## config.mk

```make
export PLATFORM = asap7
export DESIGN_NAME = sram_req_ctrl
export DESIGN_NICKNAME = d
export VERILOG_FILES = /design/src/rtl/sram_req_ctrl.sv
export SDC_FILE = /design/constraint.sdc
export NUM_CORES = 1
export LEC_CHECK = 0
export ABC_AREA = 1
export BUFFER_PORTS_ARGS = -buffer_cell BUFx2_ASAP7_75t_R
export CAP_MARGIN = 20
export CORE_MARGIN = 1.2
export CORE_UTILIZATION = 35
export CORNER = WC
export DETAILED_ROUTE_END_ITERATION = 7
export PLACE_DENSITY_LB_ADDON = 0.12
export SLEW_MARGIN = 25
export SYNTH_ARGS = -nofsm -noshare
export SYNTH_HDL_FRONTEND = slang
export SYNTH_SLANG_ARGS = --single-unit
export TNS_END_PERCENT = 50
```

## constraint.sdc

```tcl
# times in ps, capacitances in fF
create_clock -name clk -period 300 [get_ports clk]
set_input_delay 60 -clock clk [delete_from_list [all_inputs] [get_ports clk]]
set_output_delay 60 -clock clk [all_outputs]
set_load 1 [all_outputs]
```

## src/rtl/sram_req_ctrl.sv

```systemverilog
// Request/response front-end for a single-port byte-write-enable SRAM macro.
// Issues SRAM strobes on request acceptance and buffers responses in a 2-entry FIFO.
`timescale 1ns/1ps

module sram_req_ctrl #(
  parameter int unsigned  DATA_WIDTH = 64,
  parameter int unsigned  DATA_DEPTH = 1024,
  localparam int unsigned ADDR_WIDTH = $clog2(DATA_DEPTH),
  localparam int unsigned BE_WIDTH   = DATA_WIDTH / 8
) (
  input  logic                  clk,
  input  logic                  rst_n,

  input  logic                  req_valid,
  output logic                  req_ready,
  input  logic                  req_write,
  input  logic [ADDR_WIDTH-1:0] req_addr,
  input  logic [DATA_WIDTH-1:0] req_wdata,
  input  logic [BE_WIDTH-1:0]   req_be,

  output logic                  rsp_valid,
  input  logic                  rsp_ready,
  output logic                  rsp_write,
  output logic [DATA_WIDTH-1:0] rsp_rdata,

  output logic                  sram_ce,
  output logic                  sram_we,
  output logic [ADDR_WIDTH-1:0] sram_addr,
  output logic [BE_WIDTH-1:0]   sram_be,
  output logic [DATA_WIDTH-1:0] sram_dataw,
  input  logic [DATA_WIDTH-1:0] sram_datar
);

  localparam int unsigned FIFO_DEPTH = 2;
  localparam int unsigned OCC_WIDTH  = 3;

  typedef struct packed {
    logic                  wr;
    logic [DATA_WIDTH-1:0] data;
  } rsp_entry_t;

  logic                 acc;
  logic                 pop;
  logic                 push;
  logic                 infl;
  logic                 infl_wr;
  logic [1:0]           cnt;
  logic                 wr_ptr;
  logic                 rd_ptr;
  logic [OCC_WIDTH-1:0] occ_next;
  rsp_entry_t           push_entry;
  rsp_entry_t           fifo [FIFO_DEPTH];

  assign acc  = req_valid & req_ready;
  assign pop  = rsp_valid & rsp_ready;
  assign push = infl;

  // Credit: entries held plus the access in flight, less what leaves this cycle
  assign occ_next  = OCC_WIDTH'(cnt) + OCC_WIDTH'(infl) - OCC_WIDTH'(pop);
  assign req_ready = rst_n & (occ_next < OCC_WIDTH'(FIFO_DEPTH));

  // SRAM strobes are driven in the acceptance cycle
  assign sram_ce    = acc;
  assign sram_we    = acc & req_write;
  assign sram_addr  = req_addr;
  assign sram_dataw = req_wdata;
  assign sram_be    = req_write ? req_be : '0;

  assign push_entry.wr   = infl_wr;
  assign push_entry.data = infl_wr ? '0 : sram_datar;

  // Stage-1 tracking of the access issued last cycle, plus the response FIFO
  always_ff @(posedge clk or negedge rst_n) begin
    if (!rst_n) begin
      infl    <= 1'b0;
      infl_wr <= 1'b0;
      cnt     <= 2'd0;
      wr_ptr  <= 1'b0;
      rd_ptr  <= 1'b0;
      fifo[0] <= '0;
      fifo[1] <= '0;
    end else begin
      infl    <= acc;
      infl_wr <= acc & req_write;
      if (push) begin
        fifo[wr_ptr] <= push_entry;
        wr_ptr       <= ~wr_ptr;
      end
      if (pop) begin
        rd_ptr <= ~rd_ptr;
      end
      cnt <= cnt + 2'(push) - 2'(pop);
    end
  end

  assign rsp_valid = (cnt != 2'd0);
  assign rsp_write = fifo[rd_ptr].wr;
  assign rsp_rdata = fifo[rd_ptr].data;

endmodule

```

Yosys cells after proc, flatten, opt, wreduce, memory -nomap -nowiden
Cells that the tools add are included.
- bits in registers: 136
- input port bits: 151
- output and inout bits: 151
- logic and storage cells: 35
- $add $sub $neg: 4
- $lt $le $gt $ge: 4
- mux-type cells: 8
- bitwise gates (word level): 8
- reduce and logical (&&, ||, !) cells: 2
- operator list (kind ; count):
    $mux 65 ; 4
    $bwmux 130 ; 1
    $demux 65 s1 ; 1
    $mux 64 ; 1
    $mux 8 ; 1
    $and 1x1->1 ; 4
    $ge 2x2->1 const B ; 2
    $not 1->2 ; 2
    $add 2x1->3 ; 1
    $lt 3x2->1 const B ; 1
    $sub 3x1->3 ; 1
    $add 2x1->2 ; 1
    $lt 2x1->1 const B ; 1
    $not 1->1 ; 2
    $reduce_bool 2->1 ; 1
    $sub 2x1->2 ; 1
    $logic_and 1x1->1 ; 1

Longest topological paths before layout
Gate-level depths: netlist (run 1).
- depth after elaboration: 7
- depth in mapped cells: 6
- mapped depth without buffers: 5

Least setup slack after synthesis (run 1)
No wires, ideal clock.
- kind: reg-to-output
- start point: register infl
- end point: output port sram_we
- arrival time: 266.3 ps
- data required time: 240.0 ps
- slack: -26.3 ps
- stages on the path, launching flop included: 5
- buffers on the path: 0
- cell sequence: DFFASRHQNx1 INVx1 NAND3x1 NAND3x1 NOR3x1
- cells in the longest elaborated chain, start to end: 6
- ends and longest elaborated chain (item ; RTL line ; source):
    start, declared ; 45 ; logic infl;
    start signal, assigned ; 75 ; infl <= 1'b0;
    start signal, assigned ; 83 ; infl <= acc;
    $add 2x1->3 ; 59 ; assign occ_next = OCC_WIDTH'(cnt) + OCC_WIDTH'(infl) - OCC_WIDTH'(pop);
    $sub 3x1->3 ; 59 ;
    $lt 3x2->1 ; 60 ; assign req_ready = rst_n & (occ_next < OCC_WIDTH'(FIFO_DEPTH));
    $and 1x1->1 ; 60 ;
    $and 1x1->1 ; 54 ; assign acc = req_valid & req_ready;
    $and 1x1->1 ; 64 ; assign sram_we = acc & req_write;
    end, declared ; 27 ; output logic sram_we,
No other way between the ends.

Worst setup path after layout (run 1)
- start point: register rd_ptr
- end point: output port rsp_rdata[30]
- cells in the longest elaborated chain, start to end: 4
- ends and longest elaborated chain (item ; RTL line ; source):
    start, declared ; 49 ; logic rd_ptr;
    start signal, assigned ; 90 ; rd_ptr <= ~rd_ptr;
    $not 1->2 (implied by the code) ; 98 ; assign rsp_rdata = fifo[rd_ptr].data;
    $mux 65 (implied by the code) (2 in series) ; 98 ;
    $mux 65 ; n/a ;
    end, declared ; 24 ; output logic [DATA_WIDTH-1:0] rsp_rdata,
No other way between the ends. The select of a mux whose other input is x is not followed.

==> summary.txt, run 1 <==
Required @ worst endpoint: 240 ps
CP max stage delay: 88 ps
Area growth syn-to-layout: 37.78%
1st-iter DRT viols: 142
Number of placed cells counting well taps: 1,159
Clock root cell: BUFx4
WL final: 2705 um
Worst R2R Path Depth: 8
Die Height: 20.04 um
Drt first pass iters: 3
DR top layer: M6
Status: complete, but fails checks
Yosys warnings: 1
Register Area: 51.55 um2
Critical path type: reg -> out
Residual DRC: 0
Hold depth: 4
Clk_skew: 8.118 ps
Number of routed nets with antenna violations: 0
M3 routed WL: 1249 um
Final worst setup slack: -180.2 ps
Worst VDD drop: 0.004721 V
Max Slew Vio Count: 0
Synthesized area per cell: 0.1326 um2
Syn Std Cell Area: 108.9 um2
Post-synthesis cell count: 821
Starting density of the core: 0.3591
Fillers: 1,716
Post-route insts no fill: 1,312
Startpoint types: flip-flop
Synth unique cells: 24
# diodes: 0
Clock Tree Buf Depth: 2
Post-synth top area cell: DFFASRHQNx1
Sum Neg Setup Slack: -18,394 ps
Final Hold Vio Count: 0
M4 wire len: 236 um
Slowest CP cell: DFFASRHQNx1
Congestion Overflow GR: 0
Worst-Skew Late Latency: 123 ps
CTS Sinks: 136
FF-to-FF End: fifo[2]
I/O pins: 302
Hpwl dp: 1673 um
FF-to-FF setup slack: -65 ps
Final setup violation count: 203
Hold WC Path Type: in -> reg
Share of cells above drive strength 1: 0.4375
Max-cap violation count: 0
Number of global-route vias before repair: 7,546
Synthesis-stage register bit count: 136
M2 WL: 1120 um
Die Area: 401.6 um2
H-Tree Depth: 4
Core Box Area: 303.3 um2
Average wire per standard cell: 2.062 um
Violated checks: negative setup slack
RSZ-0062 raised after global routing: yes
Min-delay src: sram_datar[10]
Hold EP: fifo[10]
Worst Path Arrival: 420 ps
GRT Total Usage: 0.08056
Worst reg2reg startpoint: infl
Final GP Congestion: 0.5242
Placement Rows: 64
Worst-Margin Slew: 192.0 ps
Final Util: 0.4948
Area contributors post-synth: DFFASRHQNx1 47%, AND3x1 10%, AO21x1 9.6%
Crit-path cells: BUFx3 -> BUFx12f -> BUFx12f -> NOR2x2 -> AO21x1 -> BUFx3
Vias per cell: 6.348
CTS tree: built
Crit path max fanout: 8
Total CTS buffers: 17
Slew headroom: 0.4000
PD cells: 17,680 nW/um2
Leakage: 1831 nW
Via Count: 8,328
Period utilization: 1.601
Crit. End Element: output pin
FMAX: 2.083 GHz
Sequential share of the synthesized area: 0.4734
First-pass GRT wire length: 4111 um
Synth top area share: 0.4734
Area of the multi-input gates: 41.70 um2
Port Buffers: 153
Largest net degree at the start of global routing: 66
Final nets: 1,323
Die width: 20.04 um
Post-route minimum period: 480.2 ps
WHS: 9.136 ps
Clk slew on worst S/H paths: 25 ps
-- report_power, final --
part / switching (W) / internal [W]
logic: 0.000582 / 0.000822
registers: 0.000134 / 0.000701
clock network: 0.000188 / 0.000223
total: 0.000905 / 0.00175
-- logic make-up after synthesis --
logic type,share of synthesized area
flops,0.4734
other cells,0.0004017
compound gates,0.1708
xor+xnor,0.004418
simple gates,0.1734
buf+inv,0.1775
-- layout make-up --
type                            instances  area share
Clock buffer                           19     0.02517
Clock inverter                         12    0.007579
Inverter                              139     0.04227
Multi-Input combinational cell        414      0.2779
Sequential cell                       136      0.3436
Tap cell                              128     0.02488
Tie cell                              136     0.03965
Timing Repair Buffer                  328      0.2389
-- worst max-delay path by stage --
| stage | startpoint | to | cells past startpoint |
|---|---|---|---|
| final | rd_ptr | rsp_rdata[30] | 6 |
| after global routing | cnt[0] | sram_we | 6 |
| after CTS | cnt[0] | sram_we | 6 |
| after detailed placement | cnt[0] | sram_we | 6 |
| after global placement | cnt[0] | sram_we | 6 |
| after floorplan | infl | fifo[10] | 5 |
-- worst max-delay path, delay by kind of cell, from the launching register on --
family | cells | cell delay (ps)
AO/OA/AOI/OAI | 1 | 37
flip-flops | 1 | 88
buffers and inverters | 4 | 141
AND/OR/NAND/NOR | 1 | 19
-- registers in the layout, indices dropped and copies added, names as in the netlist --
signal   cells
fifo       130
cnt          2
infl         1
infl_wr      1
rd_ptr       1
wr_ptr       1
-- cell usage in the layout, fill, tap and decap left out --
cell / synthesis / routed
BUFx2: 93 / 165
DFFASRHQNx1: 136 / 136
TIEHIx1: 1 / 136
INVx1: 136 / 134
AND3x1: 128 / 128
AO21x1: 120 / 120
BUFx3: 3 / 82
AO21x2: 76 / 76
NOR2x2: 2 / 66
BUFx12f: 11 / 40
BUFx6f: 14 / 30
BUFx10: 0 / 19
AND2x2: 9 / 9
INVx4: 0 / 4
INVx5: 0 / 4
BUFx4f: 2 / 4
BUFx5: 7 / 4
NAND2x1: 3 / 3
XOR2x2: 3 / 3
NOR2x1: 67 / 3
INVx3: 1 / 3
OAI21x1: 2 / 2
INVx2: 2 / 2
NAND3x1: 2 / 2
INVx8: 0 / 2
INVx6: 0 / 2
BUFx16f: 0 / 2
AOI21x1: 1 / 1
NOR3x1: 1 / 1
BUFx4: 0 / 1
-- synth_stat cells (all sizes together) --
| cell | n |
|---|---|
| XOR2 | 3 |
| AND2 | 9 |
| AND3 | 128 |
| AO21 | 196 |
| AOI21 | 1 |
| NAND3 | 2 |
| NOR3 | 1 |
| OAI21 | 2 |
| NAND2 | 3 |
| NOR2 | 69 |
| BUF | 131 |
| INV | 139 |
| TIEHI | 1 |
| DFFASRHQN | 136 |
-- timing repair --
item / 4_1_cts / 5_1_grt
setup buffers: 18 / 14
gates resized for setup: 211 / 58
pin swaps: 46 / 39
hold buffers: 64 / 2
hold endpoints to repair: 128 / 39
gates cloned: 20 / 3
setup endpoints to repair: 201 / 203
-- per-stage QoR --
stage / power (W) / setup WS (ps) / instance area (um2)
CTS: 0.002606 / -180.9 / 145.0
global route: 0.002756 / -198.0 / 150.0
floorplan: 0.001593 / -17.19 / 115.2
detailed placement: 0.001846 / -54.50 / 122.6
global placement: 0.001844 / -51.99 / 122.6
finish: 0.002653 / -180.2 / 150.0
-- per-layer routing --
| metal | up-vias | global-route usage |
|---|---|---|
| M7 | - | 0 |
| M3 | 425 | 0.1543 |
| M6 | 0 | 0.001549 |
| M1 | 3098 | - |
| M5 | 18 | 0.02127 |
| M2 | 4584 | 0.1895 |
| M4 | 203 | 0.02839 |
No activity file was read; power rests on OpenSTA's default activity.
==> inputs of run 2 (changes only) <==
==> constraint.sdc (replaced) <==
# times in ps, capacitances in fF
create_clock -name clk -period 300 [get_ports clk]
set_input_delay 15 -clock clk [delete_from_list [all_inputs] [get_ports clk]]
set_output_delay 15 -clock clk [all_outputs]
set_load 1 [all_outputs]
==> run 2 against run 1 <==
  * The run still ends with negative setup slack unresolved
  * Total power shrank 7.6%
  * Sequential power shrank 3.1%
  * Register-to-register slack lost 68 ps
  * Via count grew 3.6%
  * Utilization grew 0.83 points
  * Critical endpoint is now cnt[1]
  * Largest cell class unchanged
==> summary.txt, run 2 (synthesized netlist as in run 1, its figures left out) <==
Status: complete, but fails checks (unchanged)
Violated checks: negative setup slack (unchanged)
FMAX: 2.308 GHz (was 2.083 GHz)
Required @ worst endpoint: 396 ps (was 240 ps)
Clk_skew: 7.522 ps (was 8.118 ps)
Crit. End Element: flip-flop (was output pin)
Post-route minimum period: 433.3 ps (was 480.2 ps)
Number of global-route vias before repair: 8,162 (was 7,546)
Dpl cell area: 122.8 um2 (was 122.6 um2)
RSZ-0062 raised after global routing: yes (unchanged)
GRT Total Usage: 0.07738 (was 0.08056)
# diodes: 0 (unchanged)
Worst VDD drop: 0.004408 V (was 0.004721 V)
Final worst setup slack: -133.3 ps (was -180.2 ps)
H-Tree Depth: 4 (unchanged)
Max-cap violation count: 0 (unchanged)
Die Height: 20.04 um (unchanged)
M3 routed WL: 1235 um (was 1249 um)
Crit path max fanout: 2 (was 8)
Share of cells above drive strength 1: 0.4548 (was 0.4375)
Top reg by flops: fifo (unchanged)
FF-to-FF End: cnt[1] (was fifo[2])
Largest register FFs: 130 (unchanged)
Largest registers: fifo: 130 flops, cnt: 2 flops (unchanged)
Core Box Area: 303.3 um2 (unchanged)
Clk slew on worst S/H paths: 22 ps (was 25 ps)
Drt first pass iters: 4 (was 3)
WL final: 2673 um (was 2705 um)
Average wire per standard cell: 1.864 um (was 2.062 um)
First-pass GRT wire length: 4035 um (was 4111 um)
Via Count: 8,626 (was 8,328)
Port Buffers: 153 (unchanged)
1st-iter DRT viols: 185 (was 142)
CTS tree: built (unchanged)
Largest net degree at the start of global routing: 69 (was 66)
Die width: 20.04 um (unchanged)
Clock root cell: BUFx4 (unchanged)
Die Area: 401.6 um2 (unchanged)
Final nets: 1,445 (was 1,323)
Hpwl dp: 1653 um (was 1673 um)
Final setup violation count: 203 (unchanged)
Startpoint types: flip-flop (unchanged)
Final Hold Vio Count: 0 (unchanged)
Worst Path Arrival: 529 ps (was 420 ps)
Commonest non-fill, non-tap cell in the layout: BUFx2 (unchanged)
Residual DRC: 0 (unchanged)
Congestion Overflow GR: 0 (unchanged)
M2 WL: 1099 um (was 1120 um)
Leakage: 1780 nW (was 1831 nW)
Hold WC Path Type: in -> reg (unchanged)
Area growth syn-to-layout: 40.10% (was 37.78%)
CTS Sinks: 136 (unchanged)
Clock Tree Buf Depth: 2 (unchanged)
Worst R2R Path Depth: 12 (was 8)
Worst reg2reg startpoint: cnt[0] (was infl)
Number of routed nets with antenna violations: 0 (unchanged)
Finished layout cell area: 152.6 um2 (was 150.0 um2)
Crit path to: cnt[1] (was rsp_rdata[30])
FF-to-FF setup slack: -133 ps (was -65 ps)
Total CTS buffers: 17 (unchanged)
Period utilization: 1.444 (was 1.601)
Vias per cell: 6.015 (was 6.348)
PD cells: 16,060 nW/um2 (was 17,680 nW/um2)
Max Slew Vio Count: 0 (unchanged)
Starting density of the core: 0.3591 (unchanged)
I/O pins: 302 (unchanged)
Slew headroom: 0.4443 (was 0.4000)
DR top layer: M6 (unchanged)
Most frequent cells in the layout: 351 x BUFx2, 136 x DFFASRHQNx1, 136 x TIEHIx1, 133 x INVx1, 128 x AND3x1 (was 165 x BUFx2, 136 x DFFASRHQNx1, 136 x TIEHIx1, 134 x INVx1, 128 x AND3x1)
Fillers: 1,688 (was 1,716)
Worst-Margin Slew: 177.8 ps (was 192.0 ps)
M4 wire len: 229 um (was 236 um)
Placement Rows: 64 (unchanged)
Final Util: 0.5031 (was 0.4948)
Crit path from: cnt[0] (was rd_ptr)
Worst-Skew Late Latency: 123 ps (about the same)
Critical path type: reg -> reg (was reg -> out)
Final GP Congestion: 0.5138 (was 0.5242)
==> run 2: changes by cell type in the layout (fill, tap and decap cells not counted), sizes merged <==
cell,change
BUF,+125
INV,-3
==> run 2: power breakdown <==
part,internal (W),switching (W)
Sequential,0.000701,0.000108
Clock,0.000241,0.000171
Combinational,0.000699,0.000529
==> run 2: what timing repair did <==
| action | 4_1_cts | 5_1_grt |
|---|---|---|
| cloned | 3 | 11 |
| pin swaps | 14 | 16 |
| gates resized for setup | 81 | 64 |
| hold buffers | 205 | 0 |
| setup buffers | 23 | 6 |
| endpoints found under the setup margin | 204 | 204 |
| hold endpoints to repair | 258 | 0 |
==> run 2: worst min path at each step <==
| stage | startpoint | endpoint | depth (start not counted) |
|---|---|---|---|
| CTS | rsp_ready | cnt[0] | 6 |
| floorplan | rst_n | cnt[0] | 0 |
| global route | rsp_ready | cnt[0] | 6 |
| finish | rsp_ready | cnt[0] | 6 |
| global placement | rst_n | fifo[66] | 1 |
| detailed placement | rst_n | fifo[66] | 1 |
==> run 2: worst max-delay path, stage by stage (launching register included) <==
cell         delay (ps)
DFFASRHQNx1          89
BUFx3                36
INVx2                13
NAND2x2              19
NAND3x1              22
BUFx2                35
BUFx3                25
BUFx3                26
BUFx6f               24
BUFx6f               23
BUFx6f               23
BUFx6f               23
XOR2x2               46
==> run 2: metrics by stage <==
stage / total power [W] / setup slack [ps] / hold slack (ps) / setup TNS, ps / std cells
2_1_floorplan: 0.001592 / -15.21 / -13.25 / -1759 / 956
3_3_place_gp: 0.001845 / -32.71 / 8.579 / -2928 / 1156
3_5_place_dp: 0.001847 / -38.12 / 8.486 / -3329 / 1158
4_1_cts: 0.002404 / -139.1 / 8.224 / -14117 / 1419
5_1_grt: 0.002557 / -151.1 / 8.208 / -14870 / 1434
6_report: 0.002451 / -133.3 / 14.36 / -12679 / 1434
==> run 2: per-layer routing <==
| layer | global-route usage | vias to the layer above |
|---|---|---|
| M1 | - | 3342 |
| M2 | 0.1793 | 4615 |
| M3 | 0.1488 | 444 |
| M4 | 0.02657 | 193 |
| M5 | 0.02286 | 32 |
| M6 | 0.002634 | 0 |
| M7 | 0 | - |
==> run 2: final cells by class <==
type,count,area [um2],area share
Sequential cell,136,51.55,0.3379
Timing Repair Buffer,450,41.06,0.2691
Multi-Input combinational cell,414,38.96,0.2554
Inverter,139,6.299,0.04128
Tie cell,136,5.949,0.03899
Clock buffer,22,4.257,0.02791
Tap cell,128,3.732,0.02446
Clock inverter,9,0.7582,0.004969
